This run uses the ASAP7 PDK with modified .lib files. The gates' delay, capacitance and power values were changed, so the results differ from those of the original ASAP7. The other PDK files (.lef, .gds, wire RC) are unchanged.

[config.mk]
export PLATFORM = asap7
export DESIGN_NAME = multicycle_control_flat
export DESIGN_NICKNAME = d
export VERILOG_FILES = /design/src/rtl/multicycle_control_pkg.sv /design/src/rtl/multicycle_control_if.sv /design/src/rtl/multicycle_control_alu_decoder.sv /design/src/rtl/multicycle_control.sv /design/src/flat_wrapper.sv
export SDC_FILE = /design/constraint.sdc
export NUM_CORES = 1
export LEC_CHECK = 0
export BUFFER_PORTS_ARGS = -buffer_cell BUFx2_ASAP7_75t_R
export CAP_MARGIN = 5
export CORE_AREA = 1 1 10 10.2
export CORNER = TC
export CTS_CLUSTER_DIAMETER = 30
export DETAILED_ROUTE_END_ITERATION = 8
export DIE_AREA = 0 0 11 11.2
export PLACE_DENSITY = 0.82
export RECOVER_POWER = 100
export SETUP_SLACK_MARGIN = 15.0
export SLEW_MARGIN = 15
export SYNTH_ARGS = -nofsm -noshare
export SYNTH_HDL_FRONTEND = slang
export SYNTH_SLANG_ARGS = --single-unit
export TC_NLDM_LIB_FILES = /design/modified/asap7sc7p5t_AO_RVT_TT_nldm_211120.lib /design/modified/asap7sc7p5t_INVBUF_RVT_TT_nldm_220122.lib /design/modified/asap7sc7p5t_OA_RVT_TT_nldm_211120.lib /design/modified/asap7sc7p5t_SIMPLE_RVT_TT_nldm_211120.lib /design/modified/asap7sc7p5t_SEQ_RVT_TT_nldm_220123.lib
[constraint.sdc]
# times in ps, capacitances in fF
create_clock -name clk -period 340 [get_ports clk]
set_clock_uncertainty 20 [all_clocks]
set_input_delay 51 -clock clk [delete_from_list [all_inputs] [get_ports clk]]
set_output_delay 51 -clock clk [all_outputs]
set_load 0.5 [all_outputs]
[src/rtl/multicycle_control_pkg.sv]
// ============================================================================
// Module   : mc_ctrl_pkg
// Brief    : Shared types and encodings for the RV32I multi-cycle controller.
// Revision : 1.0 - initial release
// ============================================================================
`timescale 1ns/1ps
`default_nettype none

package mc_ctrl_pkg;

  typedef enum logic [3:0] {
    S_IDLE   = 4'd0,
    S_FETCH  = 4'd1,
    S_DECODE = 4'd2,
    S_MEMADR = 4'd3,
    S_MEMRD  = 4'd4,
    S_MEMWB  = 4'd5,
    S_MEMWR  = 4'd6,
    S_EXECR  = 4'd7,
    S_EXECI  = 4'd8,
    S_ALUWB  = 4'd9,
    S_BRANCH = 4'd10,
    S_JAL    = 4'd11,
    S_JALR   = 4'd12,
    S_JLINK  = 4'd13,
    S_LUI    = 4'd14,
    S_TRAP   = 4'd15
  } state_t;

  typedef enum logic [1:0] {
    CLS_OTHER = 2'd0,
    CLS_R     = 2'd1,
    CLS_I     = 2'd2,
    CLS_BR    = 2'd3
  } op_class_t;

  localparam logic [6:0] OP_LOAD   = 7'b0000011;
  localparam logic [6:0] OP_STORE  = 7'b0100011;
  localparam logic [6:0] OP_R      = 7'b0110011;
  localparam logic [6:0] OP_I      = 7'b0010011;
  localparam logic [6:0] OP_BRANCH = 7'b1100011;
  localparam logic [6:0] OP_JAL    = 7'b1101111;
  localparam logic [6:0] OP_JALR   = 7'b1100111;
  localparam logic [6:0] OP_LUI    = 7'b0110111;
  localparam logic [6:0] OP_AUIPC  = 7'b0010111;

  localparam logic [3:0] ALU_ADD  = 4'd0;
  localparam logic [3:0] ALU_SUB  = 4'd1;
  localparam logic [3:0] ALU_XOR  = 4'd2;
  localparam logic [3:0] ALU_AND  = 4'd3;
  localparam logic [3:0] ALU_OR   = 4'd4;
  localparam logic [3:0] ALU_SLL  = 4'd5;
  localparam logic [3:0] ALU_SRL  = 4'd6;
  localparam logic [3:0] ALU_SRA  = 4'd7;
  localparam logic [3:0] ALU_SLT  = 4'd8;
  localparam logic [3:0] ALU_SLTU = 4'd9;

  localparam logic [2:0] IMM_I = 3'b000;
  localparam logic [2:0] IMM_S = 3'b001;
  localparam logic [2:0] IMM_B = 3'b010;
  localparam logic [2:0] IMM_J = 3'b011;
  localparam logic [2:0] IMM_U = 3'b100;

  localparam logic [1:0] RES_ALUOUT = 2'b00;
  localparam logic [1:0] RES_RDATA  = 2'b01;
  localparam logic [1:0] RES_ALU    = 2'b10;
  localparam logic [1:0] RES_IMM    = 2'b11;

  localparam logic [1:0] SRCA_PC    = 2'b00;
  localparam logic [1:0] SRCA_OLDPC = 2'b01;
  localparam logic [1:0] SRCA_RS1   = 2'b10;

  localparam logic [1:0] SRCB_RS2  = 2'b00;
  localparam logic [1:0] SRCB_IMM  = 2'b01;
  localparam logic [1:0] SRCB_FOUR = 2'b10;

  function automatic logic [2:0] imm_src_of(input logic [6:0] opcode);
    logic [2:0] imm;
    imm = IMM_I;
    case (opcode)
      OP_STORE:          imm = IMM_S;
      OP_BRANCH:         imm = IMM_B;
      OP_JAL:            imm = IMM_J;
      OP_LUI, OP_AUIPC:  imm = IMM_U;
      default:           imm = IMM_I;
    endcase
    return imm;
  endfunction

endpackage

`default_nettype wire

[src/rtl/multicycle_control_if.sv]
// ============================================================================
// Module   : multicycle_control_if
// Brief    : Controller <-> datapath/memory signal bundle.
// Revision : 1.0 - initial release
// ============================================================================
`timescale 1ns/1ps
`default_nettype none

interface multicycle_control_if #(
  parameter int ALU_CTRL_W = 4,
  parameter int CNT_W      = 32
);
  logic [31:0]           instr;
  logic                  eq;
  logic                  lt;
  logic                  ltu;
  logic                  mem_ready;
  logic                  mem_req;
  logic                  mem_write;
  logic                  adr_src;
  logic                  ir_write;
  logic                  pc_write;
  logic                  reg_write;
  logic                  pc_lsb_clr;
  logic [1:0]            alu_src_a;
  logic [1:0]            alu_src_b;
  logic [ALU_CTRL_W-1:0] alu_ctrl;
  logic [2:0]            imm_src;
  logic [1:0]            result_src;
  logic                  retire;
  logic [CNT_W-1:0]      instret;
  logic                  illegal;

  modport master (
    input  instr, eq, lt, ltu, mem_ready,
    output mem_req, mem_write, adr_src, ir_write, pc_write, reg_write,
           pc_lsb_clr, alu_src_a, alu_src_b, alu_ctrl, imm_src, result_src,
           retire, instret, illegal
  );

  modport slave (
    output instr, eq, lt, ltu, mem_ready,
    input  mem_req, mem_write, adr_src, ir_write, pc_write, reg_write,
           pc_lsb_clr, alu_src_a, alu_src_b, alu_ctrl, imm_src, result_src,
           retire, instret, illegal
  );
endinterface

`default_nettype wire

[src/rtl/multicycle_control_alu_decoder.sv]
// ============================================================================
// Module   : alu_decoder
// Brief    : Combinational ALU-operation and branch-condition decode.
// Revision : 1.0 - initial release
// ============================================================================
`timescale 1ns/1ps
`default_nettype none

module alu_decoder
  import mc_ctrl_pkg::*;
(
  input  op_class_t   op_class_i,
  input  logic [2:0]  funct3_i,
  input  logic        bit30_i,
  input  logic        eq_i,
  input  logic        lt_i,
  input  logic        ltu_i,
  output logic [3:0]  alu_ctrl_o,
  output logic        branch_taken_o
);

  always_comb begin
    alu_ctrl_o = ALU_ADD;
    if (op_class_i == CLS_BR) begin
      alu_ctrl_o = ALU_SUB;
    end else if (op_class_i == CLS_R || op_class_i == CLS_I) begin
      case (funct3_i)
        // Immediate forms carry imm[10] in bit 30, so only srai may honour it.
        3'b000:  alu_ctrl_o = (op_class_i == CLS_R && bit30_i) ? ALU_SUB : ALU_ADD;
        3'b001:  alu_ctrl_o = ALU_SLL;
        3'b010:  alu_ctrl_o = ALU_SLT;
        3'b011:  alu_ctrl_o = ALU_SLTU;
        3'b100:  alu_ctrl_o = ALU_XOR;
        3'b101:  alu_ctrl_o = bit30_i ? ALU_SRA : ALU_SRL;
        3'b110:  alu_ctrl_o = ALU_OR;
        3'b111:  alu_ctrl_o = ALU_AND;
        default: alu_ctrl_o = ALU_ADD;
      endcase
    end
  end

  always_comb begin
    branch_taken_o = 1'b0;
    if (op_class_i == CLS_BR) begin
      case (funct3_i)
        3'b000:  branch_taken_o = eq_i;
        3'b001:  branch_taken_o = !eq_i;
        3'b100:  branch_taken_o = lt_i;
        3'b101:  branch_taken_o = !lt_i;
        3'b110:  branch_taken_o = ltu_i;
        3'b111:  branch_taken_o = !ltu_i;
        default: branch_taken_o = 1'b0;
      endcase
    end
  end

endmodule

`default_nettype wire

[src/rtl/multicycle_control.sv]
// ============================================================================
// Module   : multicycle_control
// Brief    : RV32I multi-cycle sequencer; ILLEGAL_TRAP_EN selects trap-on-
//            unknown-opcode instead of NOP retirement.
// Revision : 1.0 - initial release
// ============================================================================
`timescale 1ns/1ps
`default_nettype none

module multicycle_control
  import mc_ctrl_pkg::*;
#(
  parameter int ALU_CTRL_W = 4,
  parameter int CNT_W      = 32
) (
  input  logic                 clk,
  input  logic                 rst_n,
  multicycle_control_if.master bus
);

  state_t           state_q, state_d;
  logic [CNT_W-1:0] instret_q;

  logic [6:0] w_opcode;
  logic [2:0] w_funct3;
  logic       w_bit30;
  logic       w_unused_instr;
  op_class_t  w_class;
  logic [3:0] w_dec_alu;
  logic       w_taken;

  logic       w_mem_req, w_mem_write, w_adr_src, w_ir_write, w_pc_write;
  logic       w_reg_write, w_pc_lsb_clr, w_retire;
  logic [1:0] w_src_a, w_src_b, w_res;
  logic [3:0] w_alu;
  logic [2:0] w_imm;

  assign w_opcode       = bus.instr[6:0];
  assign w_funct3       = bus.instr[14:12];
  assign w_bit30        = bus.instr[30];
  assign w_unused_instr = ^{bus.instr[31], bus.instr[29:15], bus.instr[11:7]};

  always_comb begin
    case (state_q)
      S_EXECR:  w_class = CLS_R;
      S_EXECI:  w_class = CLS_I;
      S_BRANCH: w_class = CLS_BR;
      default:  w_class = CLS_OTHER;
    endcase
  end

  alu_decoder u_alu_decoder (
    .op_class_i     (w_class),
    .funct3_i       (w_funct3),
    .bit30_i        (w_bit30),
    .eq_i           (bus.eq),
    .lt_i           (bus.lt),
    .ltu_i          (bus.ltu),
    .alu_ctrl_o     (w_dec_alu),
    .branch_taken_o (w_taken)
  );

  // Outputs decode from the state register; only FETCH/MEMRD/MEMWR look at
  // mem_ready and only BRANCH looks at the comparator flags.
  always_comb begin
    state_d      = state_q;
    w_mem_req    = 1'b0;
    w_mem_write  = 1'b0;
    w_adr_src    = 1'b0;
    w_ir_write   = 1'b0;
    w_pc_write   = 1'b0;
    w_reg_write  = 1'b0;
    w_pc_lsb_clr = 1'b0;
    w_src_a      = SRCA_PC;
    w_src_b      = SRCB_RS2;
    w_alu        = ALU_ADD;
    w_imm        = IMM_I;
    w_res        = RES_ALUOUT;
    w_retire     = 1'b0;
    case (state_q)
      S_IDLE: state_d = S_FETCH;
      S_FETCH: begin
        w_mem_req = 1'b1;
        w_src_b   = SRCB_FOUR;
        w_res     = RES_ALU;
        if (bus.mem_ready) begin
          w_ir_write = 1'b1;
          w_pc_write = 1'b1;
          state_d    = S_DECODE;
        end
      end
      S_DECODE: begin
        w_src_a = SRCA_OLDPC;
        w_src_b = SRCB_IMM;
        w_imm   = imm_src_of(w_opcode);
        case (w_opcode)
          OP_LOAD, OP_STORE: state_d = S_MEMADR;
          OP_R:              state_d = S_EXECR;
          OP_I:              state_d = S_EXECI;
          OP_BRANCH:         state_d = S_BRANCH;
          OP_JAL:            state_d = S_JAL;
          OP_JALR:           state_d = S_JALR;
          OP_LUI:            state_d = S_LUI;
          OP_AUIPC:          state_d = S_ALUWB;
          default: begin
`ifdef ILLEGAL_TRAP_EN
            state_d = S_TRAP;
`else
            state_d  = S_FETCH;
            w_retire = 1'b1;
`endif
          end
        endcase
      end
      S_MEMADR: begin
        w_src_a = SRCA_RS1;
        w_src_b = SRCB_IMM;
        w_imm   = imm_src_of(w_opcode);
        state_d = (w_opcode == OP_STORE) ? S_MEMWR : S_MEMRD;
      end
      S_MEMRD: begin
        w_mem_req = 1'b1;
        w_adr_src = 1'b1;
        if (bus.mem_ready) state_d = S_MEMWB;
      end
      S_MEMWB: begin
        w_res       = RES_RDATA;
        w_reg_write = 1'b1;
        w_retire    = 1'b1;
        state_d     = S_FETCH;
      end
      S_MEMWR: begin
        w_mem_req   = 1'b1;
        w_mem_write = 1'b1;
        w_adr_src   = 1'b1;
        if (bus.mem_ready) begin
          w_retire = 1'b1;
          state_d  = S_FETCH;
        end
      end
      S_EXECR: begin
        w_src_a = SRCA_RS1;
        w_src_b = SRCB_RS2;
        w_alu   = w_dec_alu;
        state_d = S_ALUWB;
      end
      S_EXECI: begin
        w_src_a = SRCA_RS1;
        w_src_b = SRCB_IMM;
        w_imm   = imm_src_of(w_opcode);
        w_alu   = w_dec_alu;
        state_d = S_ALUWB;
      end
      S_ALUWB: begin
        w_reg_write = 1'b1;
        w_retire    = 1'b1;
        state_d     = S_FETCH;
      end
      S_BRANCH: begin
        w_src_a    = SRCA_RS1;
        w_src_b    = SRCB_RS2;
        w_alu      = w_dec_alu;
        w_pc_write = w_taken;
        w_retire   = 1'b1;
        state_d    = S_FETCH;
      end
      S_JAL: begin
        w_src_a    = SRCA_OLDPC;
        w_src_b    = SRCB_FOUR;
        w_pc_write = 1'b1;
        state_d    = S_ALUWB;
      end
      S_JALR: begin
        w_src_a      = SRCA_RS1;
        w_src_b      = SRCB_IMM;
        w_imm        = imm_src_of(w_opcode);
        w_res        = RES_ALU;
        w_pc_write   = 1'b1;
        w_pc_lsb_clr = 1'b1;
        state_d      = S_JLINK;
      end
      S_JLINK: begin
        w_src_a = SRCA_OLDPC;
        w_src_b = SRCB_FOUR;
        state_d = S_ALUWB;
      end
      S_LUI: begin
        w_imm       = imm_src_of(w_opcode);
        w_res       = RES_IMM;
        w_reg_write = 1'b1;
        w_retire    = 1'b1;
        state_d     = S_FETCH;
      end
      S_TRAP:  state_d = S_TRAP;
      default: state_d = S_IDLE;
    endcase
  end

`ifdef ILLEGAL_TRAP_EN
  logic illegal_q;

  always_ff @(posedge clk or negedge rst_n) begin
    if (!rst_n) begin
      state_q   <= S_IDLE;
      instret_q <= '0;
      illegal_q <= 1'b0;
    end else begin
      state_q <= state_d;
      if (w_retire) instret_q <= instret_q + CNT_W'(1);
      if (state_d == S_TRAP) illegal_q <= 1'b1;
    end
  end

  assign bus.illegal = illegal_q;
`else
  always_ff @(posedge clk or negedge rst_n) begin
    if (!rst_n) begin
      state_q   <= S_IDLE;
      instret_q <= '0;
    end else begin
      state_q <= state_d;
      if (w_retire) instret_q <= instret_q + CNT_W'(1);
    end
  end

  assign bus.illegal = 1'b0;
`endif

  assign bus.mem_req    = w_mem_req;
  assign bus.mem_write  = w_mem_write;
  assign bus.adr_src    = w_adr_src;
  assign bus.ir_write   = w_ir_write;
  assign bus.pc_write   = w_pc_write;
  assign bus.reg_write  = w_reg_write;
  assign bus.pc_lsb_clr = w_pc_lsb_clr;
  assign bus.alu_src_a  = w_src_a;
  assign bus.alu_src_b  = w_src_b;
  assign bus.alu_ctrl   = ALU_CTRL_W'(w_alu);
  assign bus.imm_src    = w_imm;
  assign bus.result_src = w_res;
  assign bus.retire     = w_retire;
  assign bus.instret    = instret_q;

endmodule

`default_nettype wire

[src/flat_wrapper.sv]
// flat-port wrapper written by rule: the top's interface ports become plain ports
module multicycle_control_flat import mc_ctrl_pkg::*;
#(
  parameter int ALU_CTRL_W = 4,
  parameter int CNT_W      = 32
)
  (clk, rst_n, bus_instr, bus_eq, bus_lt, bus_ltu, bus_mem_ready, bus_mem_req, bus_mem_write, bus_adr_src, bus_ir_write, bus_pc_write, bus_reg_write, bus_pc_lsb_clr, bus_alu_src_a, bus_alu_src_b, bus_alu_ctrl, bus_imm_src, bus_result_src, bus_retire, bus_instret, bus_illegal);
  multicycle_control_if #(.ALU_CTRL_W(ALU_CTRL_W), .CNT_W(CNT_W)) bus_i ();
  input  logic clk;
  input  logic rst_n;
  input wire logic [$bits(bus_i.instr)-1:0] bus_instr;
  input wire logic [$bits(bus_i.eq)-1:0] bus_eq;
  input wire logic [$bits(bus_i.lt)-1:0] bus_lt;
  input wire logic [$bits(bus_i.ltu)-1:0] bus_ltu;
  input wire logic [$bits(bus_i.mem_ready)-1:0] bus_mem_ready;
  output wire logic [$bits(bus_i.mem_req)-1:0] bus_mem_req;
  output wire logic [$bits(bus_i.mem_write)-1:0] bus_mem_write;
  output wire logic [$bits(bus_i.adr_src)-1:0] bus_adr_src;
  output wire logic [$bits(bus_i.ir_write)-1:0] bus_ir_write;
  output wire logic [$bits(bus_i.pc_write)-1:0] bus_pc_write;
  output wire logic [$bits(bus_i.reg_write)-1:0] bus_reg_write;
  output wire logic [$bits(bus_i.pc_lsb_clr)-1:0] bus_pc_lsb_clr;
  output wire logic [$bits(bus_i.alu_src_a)-1:0] bus_alu_src_a;
  output wire logic [$bits(bus_i.alu_src_b)-1:0] bus_alu_src_b;
  output wire logic [$bits(bus_i.alu_ctrl)-1:0] bus_alu_ctrl;
  output wire logic [$bits(bus_i.imm_src)-1:0] bus_imm_src;
  output wire logic [$bits(bus_i.result_src)-1:0] bus_result_src;
  output wire logic [$bits(bus_i.retire)-1:0] bus_retire;
  output wire logic [$bits(bus_i.instret)-1:0] bus_instret;
  output wire logic [$bits(bus_i.illegal)-1:0] bus_illegal;
  assign bus_i.instr = bus_instr;
  assign bus_i.eq = bus_eq;
  assign bus_i.lt = bus_lt;
  assign bus_i.ltu = bus_ltu;
  assign bus_i.mem_ready = bus_mem_ready;
  assign bus_mem_req = bus_i.mem_req;
  assign bus_mem_write = bus_i.mem_write;
  assign bus_adr_src = bus_i.adr_src;
  assign bus_ir_write = bus_i.ir_write;
  assign bus_pc_write = bus_i.pc_write;
  assign bus_reg_write = bus_i.reg_write;
  assign bus_pc_lsb_clr = bus_i.pc_lsb_clr;
  assign bus_alu_src_a = bus_i.alu_src_a;
  assign bus_alu_src_b = bus_i.alu_src_b;
  assign bus_alu_ctrl = bus_i.alu_ctrl;
  assign bus_imm_src = bus_i.imm_src;
  assign bus_result_src = bus_i.result_src;
  assign bus_retire = bus_i.retire;
  assign bus_instret = bus_i.instret;
  assign bus_illegal = bus_i.illegal;
  multicycle_control #(.ALU_CTRL_W(ALU_CTRL_W), .CNT_W(CNT_W)) u_core (.clk(clk), .rst_n(rst_n), .bus(bus_i));
endmodule
[asap7_excerpts/config.mk]
# Some lines of asap7/config.mk
# The design's config.mk overrides what is set with ?=.
export DONT_USE_CELLS          = *x1p*_ASAP7* *xp*_ASAP7*
export DONT_USE_CELLS          += SDF* ICG*
export PLACE_DENSITY ?= 0.60
export MIN_ROUTING_LAYER       ?= M2
export MIN_CLK_ROUTING_LAYER   ?= M4
export MAX_ROUTING_LAYER       ?= M7
[asap7_excerpts/tech.lef]
# Some lines of asap7/lef/asap7_tech_1x_201209.lef
LAYER M1
  TYPE ROUTING ;
  DIRECTION VERTICAL ;
  PITCH 0.036 ;
  WIDTH 0.018 ;
END M1
LAYER M2
  TYPE ROUTING ;
  DIRECTION HORIZONTAL ;
  WIDTH 0.018 ;
  PITCH 0.045 0.036 ;
END M2
LAYER M3
  TYPE ROUTING ;
  DIRECTION VERTICAL ;
  PITCH 0.036 ;
  WIDTH 0.018 ;
END M3
LAYER M4
  TYPE ROUTING ;
  DIRECTION HORIZONTAL ;
  PITCH 0.048 ;
  WIDTH 0.024 ;
END M4
LAYER M5
  TYPE ROUTING ;
  DIRECTION VERTICAL ;
  PITCH 0.048 ;
  WIDTH 0.024 ;
END M5
LAYER M6
  TYPE ROUTING ;
  DIRECTION HORIZONTAL ;
  PITCH 0.064 ;
  WIDTH 0.032 ;
END M6
LAYER M7
  TYPE ROUTING ;
  DIRECTION VERTICAL ;
  PITCH 0.064 ;
  WIDTH 0.032 ;
  TYPE ROUTING ;
  DIRECTION VERTICAL ;
END M7
# Some lines of asap7/lef/asap7sc7p5t_28_R_1x_220121a.lef
SITE asap7sc7p5t
  CLASS CORE ;
  SIZE 0.054 BY 0.270 ;
END asap7sc7p5t
[asap7_excerpts/setRC.tcl]
# Some lines of asap7/setRC.tcl
# kohm/um and fF/um, for estimates until the routed wires are extracted.
set_layer_rc -layer M2 -resistance 4.62311E-02 -capacitance 1.84542E-01
set_layer_rc -layer M3 -resistance 3.63251E-02 -capacitance 1.53955E-01
set_layer_rc -layer M4 -resistance 2.03083E-02 -capacitance 1.89434E-01
set_layer_rc -layer M5 -resistance 1.93005E-02 -capacitance 1.71593E-01
set_layer_rc -layer M6 -resistance 1.18619E-02 -capacitance 1.76146E-01
set_layer_rc -layer M7 -resistance 1.25311E-02 -capacitance 1.47030E-01
set_wire_rc -signal -resistance 3.23151E-02 -capacitance 1.73323E-01
set_wire_rc -clock -resistance 5.13971E-02 -capacitance 1.44549E-01
[asap7_excerpts/modified/cells.lib]
/* modified .lib (not the original values) */
/* An excerpt, not the whole library; the values are the modified ones that the flow read. It holds,
   for a selection of cell families, the type with the most total area after synthesis of the first
   run. It also covers part of the worst setup path after layout of the first run. Delay tables are
   given for some arcs of that path, cut to the rows and columns near its slews and loads. Of an
   arc's conditions, only those that set its delay on the path are kept. The other tables are
   samples, cut to their first index points. Units and nominal conditions, the same in each file,
   are given once. Other cells, attributes and tables are omitted. */
/* /design/modified/asap7sc7p5t_AO_RVT_TT_nldm_211120.lib (modified) */
library (asap7sc7p5t_AO_RVT_TT_nldm_211120) {
  delay_model : table_lookup;
  capacitive_load_unit (1,ff);
  leakage_power_unit : "1pW";
  time_unit : "1ps";
  voltage_unit : "1V";
  nom_voltage : 0.7;
  lu_table_template (delay_template_7x7_x1) {
    variable_1 : input_net_transition;
    variable_2 : total_output_net_capacitance;
  }
  cell (AO21x1_ASAP7_75t_R) {
    area : 0.08748;
    leakage_power () {
      value : 52.1732;
    }
    pin (Y) {
      direction : output;
      function : "(A1 * A2) + (B)";
      timing () {
        related_pin : "A1";
        timing_sense : positive_unate;
        timing_type : combinational;
        cell_rise (delay_template_7x7_x1) {
          index_1 ("5, 10, 20");
          index_2 ("0.72, 1.44");
          values ( \
            "19.1845, 22.9499", \
            "20.4592, 24.2228", \
            "22.8008, 26.5684" \
          );
        }
      }
    }
    pin (A1) {
      direction : input;
      capacitance : 0.478181;
    }
    pin (A2) {
      direction : input;
      capacitance : 0.490217;
    }
    pin (B) {
      direction : input;
      capacitance : 0.490834;
    }
  }
}
/* /design/modified/asap7sc7p5t_INVBUF_RVT_TT_nldm_220122.lib (modified) */
library (asap7sc7p5t_INVBUF_RVT_TT_nldm_211120) {
  lu_table_template (delay_template_7x7_x1) {
    variable_1 : input_net_transition;
    variable_2 : total_output_net_capacitance;
  }
  cell (BUFx2_ASAP7_75t_R) {
    area : 0.0729;
    leakage_power () {
      value : 96.8625;
    }
    pin (Y) {
      direction : output;
      function : "A";
      timing () {
        related_pin : "A";
        timing_sense : positive_unate;
        timing_type : combinational;
        cell_rise (delay_template_7x7_x1) {
          index_1 ("5, 10, 20");
          index_2 ("1.44, 2.88, 5.76");
          values ( \
            "16.4535, 19.6749, 25.4798", \
            "18.1807, 21.3344, 27.2457", \
            "21.3194, 24.4944, 30.2737" \
          );
        }
      }
    }
    pin (A) {
      direction : input;
      capacitance : 0.454137;
    }
  }
  cell (INVx1_ASAP7_75t_R) {
    area : 0.04374;
    leakage_power () {
      value : 29.1605;
    }
    pin (Y) {
      direction : output;
      function : "!A";
      timing () {
        related_pin : "A";
        timing_sense : negative_unate;
        timing_type : combinational;
        cell_rise (delay_template_7x7_x1) {
          index_1 ("5, 10, 20");
          index_2 ("0.72, 1.44");
          values ( \
            "7.66694, 10.9238", \
            "9.65629, 12.8936", \
            "12.8685, 16.9481" \
          );
        }
      }
    }
    pin (A) {
      direction : input;
      capacitance : 0.756312;
    }
  }
}
/* /design/modified/asap7sc7p5t_OA_RVT_TT_nldm_211120.lib (modified) */
library (asap7sc7p5t_OA_RVT_TT_nldm_211120) {
  lu_table_template (delay_template_7x7_x1) {
    variable_1 : input_net_transition;
    variable_2 : total_output_net_capacitance;
  }
  cell (OA21x2_ASAP7_75t_R) {
    area : 0.10206;
    leakage_power () {
      value : 103.137;
    }
    pin (Y) {
      direction : output;
      function : "(A1 * B) + (A2 * B)";
      timing () {
        related_pin : "A1";
        timing_sense : positive_unate;
        timing_type : combinational;
        cell_rise (delay_template_7x7_x1) {
          index_1 ("5, 10");
          index_2 ("1.44, 2.88");
          values ( \
            "21.0349, 24.7127", \
            "22.5516, 26.2269" \
          );
        }
      }
    }
    pin (A1) {
      direction : input;
      capacitance : 0.660074;
    }
    pin (A2) {
      direction : input;
      capacitance : 0.69602;
    }
    pin (B) {
      direction : input;
      capacitance : 0.681458;
    }
  }
}
/* /design/modified/asap7sc7p5t_SIMPLE_RVT_TT_nldm_211120.lib (modified) */
library (asap7sc7p5t_SIMPLE_RVT_TT_nldm_211120) {
  lu_table_template (delay_template_7x7_x1) {
    variable_1 : input_net_transition;
    variable_2 : total_output_net_capacitance;
  }
  power_lut_template (power_template_7x7_x1) {
    variable_1 : input_transition_time;
    variable_2 : total_output_net_capacitance;
  }
  cell (AND2x2_ASAP7_75t_R) {
    area : 0.08748;
    leakage_power () {
      value : 59.9144;
    }
    pin (Y) {
      direction : output;
      function : "(A * B)";
      timing () {
        related_pin : "A";
        timing_sense : positive_unate;
        timing_type : combinational;
        cell_rise (delay_template_7x7_x1) {
          index_1 ("5, 10, 20");
          index_2 ("1.44, 2.88");
          values ( \
            "19.4254, 23.0074", \
            "20.6363, 24.2075", \
            "22.944, 26.5091" \
          );
        }
      }
    }
    pin (A) {
      direction : input;
      capacitance : 0.41566;
    }
    pin (B) {
      direction : input;
      capacitance : 0.452637;
    }
  }
  cell (MAJx2_ASAP7_75t_R) {
    area : 0.13122;
    leakage_power () {
      value : 147.481;
    }
    pin (Y) {
      direction : output;
      function : "(A * B) + (A * C) + (B * C)";
      timing () {
        related_pin : "A";
        timing_sense : positive_unate;
        timing_type : combinational;
        cell_rise (delay_template_7x7_x1) {
          index_1 ("5, 10");
          index_2 ("1.44, 2.88, 5.76");
          values ( \
            "23.9872, 28.2436, 35.4707", \
            "25.62, 29.868, 37.0947" \
          );
        }
      }
    }
    pin (A) {
      direction : input;
      capacitance : 0.555785;
    }
    pin (B) {
      direction : input;
      capacitance : 1.04877;
    }
    pin (C) {
      direction : input;
      capacitance : 0.891879;
    }
  }
  cell (NAND2x1_ASAP7_75t_R) {
    area : 0.08748;
    leakage_power () {
      value : 47.4425;
    }
    pin (Y) {
      direction : output;
      function : "(!A) + (!B)";
      timing () {
        related_pin : "A";
        timing_sense : negative_unate;
        timing_type : combinational;
        cell_rise (delay_template_7x7_x1) {
          index_1 ("5, 10, 20");
          index_2 ("0.72, 1.44, 2.88");
          values ( \
            "6.64134, 8.53843, 12.2386", \
            "7.7392, 9.69856, 13.3864", \
            "10.0804, 12.0029, 15.7364" \
          );
        }
      }
    }
    pin (A) {
      direction : input;
      capacitance : 1.23773;
    }
    pin (B) {
      direction : input;
      capacitance : 1.23791;
    }
  }
  cell (NOR2x1_ASAP7_75t_R) {
    area : 0.08748;
    leakage_power () {
      value : 42.6727;
    }
    pin (Y) {
      direction : output;
      function : "(!A * !B)";
      timing () {
        related_pin : "A";
        timing_sense : negative_unate;
        timing_type : combinational;
        cell_rise (delay_template_7x7_x1) {
          index_1 ("5, 10, 20");
          index_2 ("0.72, 1.44, 2.88");
          values ( \
            "7.31197, 9.52236, 13.8769", \
            "8.49657, 10.7244, 15.1015", \
            "10.3774, 12.8564, 17.257" \
          );
        }
      }
    }
    pin (A) {
      direction : input;
      capacitance : 0.901224;
    }
    pin (B) {
      direction : input;
      capacitance : 0.915462;
    }
  }
  cell (OR3x1_ASAP7_75t_R) {
    area : 0.08748;
    leakage_power () {
      value : 48.4054;
    }
    pin (Y) {
      direction : output;
      function : "(A) + (B) + (C)";
      internal_power () {
        related_pin : "C";
        rise_power (power_template_7x7_x1) {
          index_1 ("5, 10, 20");
          index_2 ("0.72, 1.44, 2.88");
          values ( \
            "0.120748, 0.1258, 0.130159", \
            "0.116296, 0.121254, 0.126404", \
            "0.111662, 0.115539, 0.119776" \
          );
        }
      }
    }
    pin (A) {
      direction : input;
      capacitance : 0.67432;
    }
    pin (B) {
      direction : input;
      capacitance : 0.630491;
    }
    pin (C) {
      direction : input;
      capacitance : 0.630817;
    }
  }
  cell (OR4x1_ASAP7_75t_R) {
    area : 0.10206;
    pin (Y) {
      direction : output;
      function : "(A) + (B) + (C) + (D)";
      timing () {
        related_pin : "C";
        timing_sense : positive_unate;
        timing_type : combinational;
        cell_fall (delay_template_7x7_x1) {
          index_1 ("10, 20, 40, 80");
          index_2 ("0.72, 1.44");
          values ( \
            "34.8008, 38.6272", \
            "36.7011, 40.5418", \
            "40.3279, 44.1563", \
            "45.9704, 49.9698" \
          );
        }
      }
    }
    pin (A) {
      direction : input;
      capacitance : 0.679639;
    }
    pin (B) {
      direction : input;
      capacitance : 0.629115;
    }
    pin (C) {
      direction : input;
      capacitance : 0.624466;
    }
    pin (D) {
      direction : input;
      capacitance : 0.646644;
    }
  }
  cell (OR5x1_ASAP7_75t_R) {
    area : 0.11664;
    pin (Y) {
      direction : output;
      function : "(A) + (B) + (C) + (D) + (E)";
      timing () {
        related_pin : "D";
        timing_sense : positive_unate;
        timing_type : combinational;
        cell_fall (delay_template_7x7_x1) {
          index_1 ("20, 40, 80");
          index_2 ("0.72, 1.44, 2.88");
          values ( \
            "44.976, 49.2302, 56.0724", \
            "48.3123, 52.579, 59.401", \
            "53.4432, 57.8205, 64.8008" \
          );
        }
      }
    }
    pin (A) {
      direction : input;
      capacitance : 0.588994;
    }
    pin (B) {
      direction : input;
      capacitance : 0.53542;
    }
    pin (C) {
      direction : input;
      capacitance : 0.533527;
    }
    pin (D) {
      direction : input;
      capacitance : 0.534245;
    }
    pin (E) {
      direction : input;
      capacitance : 0.576776;
    }
  }
  cell (TIEHIx1_ASAP7_75t_R) {
    area : 0.04374;
    leakage_power () {
      value : 0.341965;
    }
    pin (H) {
      direction : output;
      function : "1";
    }
  }
  cell (XNOR2x2_ASAP7_75t_R) {
    area : 0.16038;
    leakage_power () {
      value : 175.037;
    }
    pin (Y) {
      direction : output;
      function : "(A * B) + (!A * !B)";
      timing () {
        related_pin : "B";
        timing_sense : negative_unate;
        timing_type : combinational;
        when : "!A";
        cell_rise (delay_template_7x7_x1) {
          index_1 ("5, 10, 20, 40");
          index_2 ("1.44, 2.88");
          values ( \
            "18.3306, 20.4772", \
            "19.3293, 21.4616", \
            "21.2694, 23.4178", \
            "24.4848, 26.6313" \
          );
        }
      }
      internal_power () {
        related_pin : "B";
        when : "!A";
        rise_power (power_template_7x7_x1) {
          index_1 ("5, 10, 20");
          index_2 ("1.44, 2.88");
          values ( \
            "0.533763, 0.542307", \
            "0.529448, 0.537637", \
            "0.523093, 0.531282" \
          );
        }
      }
    }
    pin (A) {
      direction : input;
      capacitance : 1.12828;
    }
    pin (B) {
      direction : input;
      capacitance : 1.0908;
    }
  }
}
/* /design/modified/asap7sc7p5t_SEQ_RVT_TT_nldm_220123.lib (modified) */
library (asap7sc7p5t_SEQ_RVT_TT_nldm_220123) {
  lu_table_template (delay_template_7x7) {
    variable_1 : input_net_transition;
    variable_2 : total_output_net_capacitance;
  }
  power_lut_template (passive_power_template_7x1) {
    variable_1 : input_transition_time;
  }
  cell (DFFASRHQNx1_ASAP7_75t_R) {
    area : 0.37908;
    leakage_power () {
      value : 132.735;
    }
    pin (QN) {
      direction : output;
      function : "IQN";
      timing () {
        related_pin : "CLK";
        timing_sense : non_unate;
        timing_type : rising_edge;
        cell_fall (delay_template_7x7) {
          index_1 ("20, 40");
          index_2 ("1.44, 2.88, 5.76");
          values ( \
            "41.7232, 47.7221, 56.5869", \
            "45.4621, 51.4628, 60.3302" \
          );
        }
      }
    }
    pin (CLK) {
      direction : input;
      capacitance : 0.555479;
      internal_power () {
        when : "(!D * !RESETN * !SETN * !QN)";
        rise_power (passive_power_template_7x1) {
          index_1 ("5, 10");
          values ( \
            "0.413872, 0.409367" \
          );
        }
      }
    }
    pin (D) {
      direction : input;
      capacitance : 0.674015;
    }
    pin (RESETN) {
      direction : input;
      capacitance : 0.887748;
    }
    pin (SETN) {
      direction : input;
      capacitance : 1.29534;
    }
    ff (IQN,IQNN) {
      clear : "!SETN";
      clocked_on : "CLK";
      next_state : "!D";
      preset : "!RESETN";
    }
  }
}
The following results are with the modified .lib, not the original.
Cells and area after synthesis of the first run, for the excerpt's cell types
Instances and area: DFFASRHQNx1 (number 36, area 13.647 um2); XNOR2x2 (number 27, area 4.330 um2); OR3x1 (number 24, area 2.100 um2); INVx1 (number 47, area 2.056 um2); OR4x1 (number 14, area 1.429 um2); AND2x2 (number 16, area 1.400 um2); BUFx2 (number 19, area 1.385 um2); OR5x1 (number 10, area 1.166 um2); OA21x2 (number 9, area 0.919 um2); AO21x1 (number 9, area 0.787 um2); NAND2x1 (number 9, area 0.787 um2); NOR2x1 (number 8, area 0.700 um2); MAJx2 (number 1, area 0.131 um2); TIEHIx1 (number 1, area 0.044 um2); types not in the excerpt (22) (number 60, area 7.028 um2); all cells (number 290, area 37.908 um2).

Worst setup path after layout of the first run, arc by arc
With extracted wires. A load is pins plus wire; the timer also models wire resistance, so a delay can differ from the table's value at that load.

Kind: register to register. Clock arrival at the launching flip-flop: 50.9 ps.

Arc by arc: DFFASRHQNx1 (timing arc CLK->QN, edges rise->fall, input wire delay 0.0 ps, slew at the input 37.0 ps, load capacitance 2.31 fF, cell delay 48.3 ps); OR5x1 (timing arc D->Y, edges fall->fall, input wire delay 0.3 ps, slew at the input 23.1 ps, load capacitance 1.44 fF, cell delay 49.7 ps); OR5x1 (timing arc A->Y, edges fall->fall, input wire delay 0.1 ps, slew at the input 20.4 ps, load capacitance 2.16 fF, cell delay 44.9 ps); OR4x1 (timing arc B->Y, edges fall->fall, input wire delay 0.5 ps, slew at the input 25.9 ps, load capacitance 4.78 fF, cell delay 53.1 ps); OR2x4 (timing arc B->Y, edges fall->fall, input wire delay 0.7 ps, slew at the input 41.1 ps, load capacitance 5.97 fF, cell delay 44.8 ps); OR4x1 (timing arc C->Y, edges fall->fall, input wire delay 0.7 ps, slew at the input 20.1 ps, load capacitance 1.11 fF, cell delay 38.7 ps); XNOR2x2 (timing arc B->Y, edges fall->rise, input wire delay 0.1 ps, slew at the input 16.1 ps, load capacitance 0.75 fF, cell delay 19.5 ps).

Arrival time: 352.4 ps. Required time: 359.4 ps. Path slack: 7.1 ps.

The following results are with the modified .lib, not the original.
==> results of run 1 <==
-- area by class of cell --
class                      instances  area [sq um]  share of cell area (%)
clock buffer                       7         0.773                    1.53
sequential                        36          13.6                    27.1
clock inverter                     1        0.0729                   0.145
inverter                          48          2.19                    4.34
tap                               66          1.92                    3.82
tie                               37          1.62                    3.21
multi-input combinational        182          20.5                    40.8
timing repair buffer             115          9.64                    19.1
-- how the worst max path moves through the flow --
stage                          startpoint                     end  slack [ps]  depth (start not counted)
global placement             bus_instr[0]              bus_retire           2                          8
global route            u_core.state_q[3]          bus_imm_src[1]         0.9                          6
CTS                     u_core.state_q[1]          bus_imm_src[1]           9                          7
floorplan           u_core.bus.instret[0]  u_core.bus.instret[30]        -0.8                          8
detailed placement           bus_instr[1]              bus_retire           1                          8
finish              u_core.bus.instret[3]  u_core.bus.instret[29]           7                          6
-- cells in the mapped netlist --
cell / n / area (sq um)
OAI21x1: 7 / 0.816
XOR2x2: 1 / 0.160
AND2x2: 16 / 1.40
BUFx3: 1 / 0.0875
AO22x1: 1 / 0.131
NAND2x1: 9 / 0.787
OR2x2: 4 / 0.350
OA211x2: 6 / 0.700
OR2x6: 1 / 0.175
INVx1: 47 / 2.06
OR3x1: 24 / 2.10
OA21x2: 9 / 0.919
AOI22x1: 1 / 0.146
AOI221x1: 2 / 0.408
AO32x1: 4 / 0.467
NOR2x1: 8 / 0.700
XNOR2x2: 27 / 4.33
AOI21x1: 4 / 0.467
OR4x2: 1 / 0.117
OR4x1: 14 / 1.43
TIELOx1: 1 / 0.0437
INVx2: 1 / 0.0583
XNOR2x1: 2 / 0.350
AND5x1: 3 / 0.350
AO21x1: 9 / 0.787
OAI22x1: 3 / 0.437
BUFx6f: 2 / 0.292
AOI211x1: 1 / 0.175
MAJx2: 1 / 0.131
AO221x1: 1 / 0.146
DFFASRHQNx1: 36 / 13.6
TIEHIx1: 1 / 0.0437
AND4x1: 1 / 0.102
OR5x1: 10 / 1.17
AND3x1: 12 / 1.05
BUFx2: 19 / 1.39
-- power breakdown --
| group | switching (mW) | internal (mW) | leakage [nW] |
|---|---|---|---|
| clock network | 0.0467 | 0.0353 | 0.722 |
| registers | 0.0314 | 0.248 | 3.18 |
| logic | 0.231 | 0.264 | 21.5 |
| total | 0.309 | 0.547 | 25.4 |
-- worst max-delay path, delay by kind of cell, from the launching register on --
family | cells | cell delay, ps
xor gates and xnor gates | 1 | 19
DFF | 1 | 48
and+or+nand+nor | 5 | 231
-- metal layers --
layer | vias to the layer above | part of all wire [%] | track usage (%)
M5 | 0 | 3.3 | 2.27
M1 | 1210 | - | -
M7 | - | 0 | 0
M4 | 38 | 11 | 2.89
M2 | 1685 | 34 | 16.4
M3 | 213 | 52 | 15.9
M6 | 0 | 0 | 0
-- state kept, by name (all words and copies together), names as in the netlist --
signal              flops
u_core.bus.instret     32
u_core.state_q          4
-- per-stage QoR --
| stage | setup slack [ps] | TNS, ps | power, mW |
|---|---|---|---|
| global route | 0.866 | 0 | 0.883 |
| global placement | 1.60 | 0 | 0.693 |
| floorplan | -0.760 | -2.91 | 0.610 |
| CTS | 9.13 | 0 | 0.839 |
| detailed placement | 1.15 | 0 | 0.697 |
| finish | 7.07 | 0 | 0.856 |
-- kinds of logic after synthesis --
logic type      synth area share (%)
simple gates                    25.7
buf+inv                         10.2
compound gates                  14.8
flops                           36.0
xor+xnor                        12.8
other cells                    0.231
fa+ha+maj                      0.346
-- timing repair --
action | 4_1_cts | 5_1_grt
gates cloned | 0 | 0
endpoints found under the setup margin | 5 | 12
setup buffers | 20 | 12
pin swaps | 5 | 6
hold endpoints to repair | 0 | 0
gates resized for setup | 19 | 10
==> results.sh, run 1 <==
export IMPL_max_stage_delay_ps=53
export IMPL_synth_seq_cells=36
export IMPL_ys_seq_area_share_pct=36.0
export IMPL_diodes=0
export IMPL_io_buffer_count=69
export IMPL_final_common_cell="BUFx2"
export IMPL_peakVddDrop_mv=5.57
export IMPL_layout_nets=463
export IMPL_drt_m2_wl_microns=266
export IMPL_end_kind="flip-flop"
export IMPL_grt_pass1_wl_microns=1270
export IMPL_clk_path_buf_depth=2
export IMPL_final_antenna_net_count=0
export IMPL_placed_area_sq_um=46.0
export IMPL_rows=33
export IMPL_fp_dieH_microns=11.2
export IMPL_dr_pass1_iters=3
export IMPL_critPathSlowestCell="OR4x1"
export IMPL_cts_htree_levels=2
export IMPL_layout_common_cells="BUFx2, INVx1, DFFASRHQNx1, TIEHIx1, XNOR2x2"
export IMPL_post_route_cell_area_sq_um=50.4
export IMPL_finalHoldViolations=0
export IMPL_vias=3146
export IMPL_hold_buffers=0
export IMPL_vias_per_cell=6.39
export IMPL_ios=92
export IMPL_root_buffer="BUFx2"
export IMPL_cts_sinks=36
export IMPL_drive_gt1_share_pct=45.8
export IMPL_grt_max_degree=37
export IMPL_grt_pass1_vias=2886
export IMPL_tightest_slew_ps=184
export IMPL_route_detailed_drc=0
export IMPL_timing_rr_start="u_core.bus.instret[3]"
export IMPL_cts_buffers_inserted=5
export IMPL_drt_iter0_drc=84
export IMPL_synth_cell_type_count=36
export IMPL_area_growth_pct=33.0
export IMPL_setup_violations=0
export IMPL_p_per_area_nw_per_um2=17000
export IMPL_clk_pin_slew_ps=37
export IMPL_initial_core_util_pct=47.5
export IMPL_syn_avg_cell_area_sq_um=0.131
export IMPL_synth_warnings=1
export IMPL_finalHoldWorstSlack_ps=19.2
export IMPL_place_gp_congestion=0.544
export IMPL_route_m3_wl_microns=410
export IMPL_design_core_area_sq_um=79.9
export IMPL_fmax_ghz=3.00
export IMPL_rsz0062_at_grt="yes"
export IMPL_dr_wl_m4_microns=90
export IMPL_die_area_sq_um=123
export IMPL_wl_per_cell_microns=1.61
export IMPL_worstPathMaxFanout=8
export IMPL_reg2reg_setup_slack_ps=7
export IMPL_crit_chain="OR5x1, OR5x1, OR4x1, OR2x4, OR4x1, XNOR2x2"
export IMPL_dp_hpwl_microns=576
export IMPL_slew_violations=0
export IMPL_cp_required_ps=359
export IMPL_placed_cells=452
export IMPL_grt_overflow=0
export IMPL_worstPathArrival_ps=352
export IMPL_relSlewSlack_pct=42.6
export IMPL_final_util_pct=63.1
export IMPL_wl_microns=794
export IMPL_reg2regPathDepth=6
export IMPL_hold_path_class="input pin to asynchronous set/reset pin"
export IMPL_r2r_end="u_core.bus.instret[29]"
export IMPL_status="finished, final reports clean"
export IMPL_start_kind="flip-flop"
export IMPL_fin_cells=492
export IMPL_syn_area_sq_um=37.9
export IMPL_timing_final_crit_share_pct=97.9
export IMPL_cap_viol_max_count=0
export IMPL_power_leakage_nw=25.4
export IMPL_cts_tree="built"
export IMPL_dieWidth_microns=11
export IMPL_syn_instance_count=290
export IMPL_n_fill_cell=415
export IMPL_clkLatencyLatePin_ps=51
export IMPL_period_needed_ps=333
export IMPL_critPathKind="flip-flop to flip-flop"
export IMPL_grt_usage_pct=7.68
(Power assumes the default switching activity.)
==> run 2, diff against run 1 <==
- CELL_PAD_IN_SITES_DETAIL_PLACEMENT: unset -> 2
- CELL_PAD_IN_SITES_GLOBAL_PLACEMENT: unset -> 2
- CORE_AREA: 1 1 10 10.2 -> 1 1 12.4 12.6
- DIE_AREA: 0 0 11 11.2 -> 0 0 13.4 13.6
The following results are with the modified .lib, not the original.
==> run 2 against run 1 <==
  * Critical path depth unchanged
  * Routed wire length grew 25%
  * Clock-buffer cell count is the same
  * Setup slack improved by 0.45 ps
  * Largest power group unchanged
==> results.sh, run 2 (synthesized netlist as in run 1, its figures left out) <==
export IMPL_status="finished, final reports clean"
export IMPL_ios=92
export IMPL_finalHoldViolations=0
export IMPL_cap_viol_max_count=0
export IMPL_hold_buffers=0
export IMPL_slew_violations=0
export IMPL_grtUsagem4_pct=2.44
export IMPL_timing_final_crit_share_pct=97.8
export IMPL_wl_microns=994
export IMPL_grt_pass1_wl_microns=1570
export IMPL_placed_area_sq_um=47.0
export IMPL_busiest_layer="M3"
export IMPL_place_gp_congestion=0.502
export IMPL_finalHoldWorstSlack_ps=20.9
export IMPL_io_buffer_count=69
export IMPL_drive_gt1_share_pct=47.5
export IMPL_cts_htree_levels=2
export IMPL_setup_violations=0
export IMPL_critPathSlowestCell="DFFASRHQNx1"
export IMPL_n_fill_cell=829
export IMPL_vias_per_cell=6.12
export IMPL_tightest_slew_ps=188
export IMPL_largest_reg_flops=32
export IMPL_layout_common_cells="BUFx2, INVx1, DFFASRHQNx1, TIEHIx1, BUFx3"
export IMPL_cts_sinks=36
export IMPL_post_route_cell_area_sq_um=51.5
export IMPL_p_per_area_nw_per_um2=17000
export IMPL_cts_buffers_inserted=5
export IMPL_clk_path_buf_depth=2
export IMPL_worstPathMaxFanout=6
export IMPL_diodes=0
export IMPL_hold_path_class="input pin to asynchronous set/reset pin"
export IMPL_start_kind="flip-flop"
export IMPL_crit_top_cell="AND2x2"
export IMPL_use_m2_pct=13.9
export IMPL_die_area_sq_um=182
export IMPL_fp_dieH_microns=13.6
export IMPL_grt_usage_pct=6.55
export IMPL_dieWidth_microns=13.4
export IMPL_grt_max_degree=37
export IMPL_reg2reg_setup_slack_ps=21
export IMPL_clk_pin_slew_ps=21
export IMPL_period_needed_ps=332
export IMPL_critPathKind="flip-flop to output pin"
export IMPL_rsz0062_at_grt="yes"
export IMPL_final_common_cell="BUFx2"
export IMPL_drt_iter0_drc=90
export IMPL_dp_hpwl_microns=700
export IMPL_cts_tree="built"
export IMPL_power_leakage_nw=25.9
export IMPL_gr_usage_m3_pct=14.3
export IMPL_peakVddDrop_mv=3.17
export IMPL_end_kind="output pin"
export IMPL_area_growth_pct=35.8
export IMPL_grt_pass1_vias=3191
export IMPL_rows=42
export IMPL_root_buffer="BUFx4"
export IMPL_initial_core_util_pct=29.5
export IMPL_vias=3171
export IMPL_worstPathArrival_ps=261
export IMPL_clkLatencyLatePin_ps=53
export IMPL_dr_pass1_iters=3
export IMPL_final_antenna_net_count=0
export IMPL_fmax_ghz=3.01
export IMPL_cp_required_ps=269
export IMPL_route_detailed_drc=0
export IMPL_layout_nets=472
export IMPL_grt_overflow=0
export IMPL_relSlewSlack_pct=41.4
export IMPL_crit_chain="INVx1, AND2x2, AO22x2, AND2x2, OA211x2, BUFx2"
export IMPL_design_core_area_sq_um=129
export IMPL_max_stage_delay_ps=53
export IMPL_wl_per_cell_microns=1.92
## run 2: changes by cell type in the layout (fill, tap and decap cells not counted), moves of 2 or more
cell | before | now
BUFx3 | 23 | 35
BUFx4 | 0 | 5
AND2x2 | 14 | 16
AND2x4 | 2 | 0
BUFx6f | 12 | 9
BUFx2 | 84 | 80
## run 2: per-layer routing
layer  vias to the layer above  wire (microns)
M7                           -               0
M6                           0               0
M5                           0              19
M4                          37              68
M3                         132             520
M2                        1777             385
M1                        1225               -
## run 2: metrics by stage
step	utilization (%)	cells	worst slack [ps]	TNS, ps	total power, mW
2_1_floorplan	-	325	-0.760	-2.91	0.610
3_3_place_gp	36.6	475	8.23	0	0.703
3_5_place_dp	36.6	475	3.36	0	0.707
4_1_cts	39.5	509	10.7	0	0.858
5_1_grt	40.0	518	1.28	0	0.906
6_report	40.0	518	7.52	0	0.874
## run 2: repair_timing
action,4_1_cts,5_1_grt
resized for setup,14,5
endpoints found under the setup margin,6,5
pin swaps,4,4
setup buffers,28,9
## run 2: critical path, delay by kind of cell (launching register included)
family	cells	cell delay, ps
compound gates	2	68
simple gates	2	48
buf+inv	2	39
flops	1	53
## run 2: power breakdown
part | leakage (nW) | internal (mW) | switching (mW)
combinational | 21.9 | 0.269 | 0.236
sequential | 3.18 | 0.249 | 0.0336
clock | 0.860 | 0.0436 | 0.0435
total | 25.9 | 0.561 | 0.313
## run 2: worst paths after layout
check,endpoint,from,cells past startpoint
hold reg to reg,u_core.bus.instret[31],u_core.bus.instret[31],2
setup / recovery,bus_imm_src[1],u_core.state_q[3],6
min in group clk,u_core.state_q[1],bus_mem_ready,3
max in group asynchronous,u_core.bus.instret[16],rst_n,1
setup reg to reg,u_core.bus.instret[8],u_core.state_q[3],9
hold / removal,u_core.bus.instret[8],rst_n,1
## run 2: cell type report
type,count,area (sq um),share of cell area (%)
tie,37,1.62,3.14
timing repair buffer,124,10.2,19.8
clock buffer,7,0.919,1.78
inverter,48,2.17,4.22
sequential,36,13.6,26.5
tap,84,2.45,4.76
multi-input combinational,182,20.5,39.7
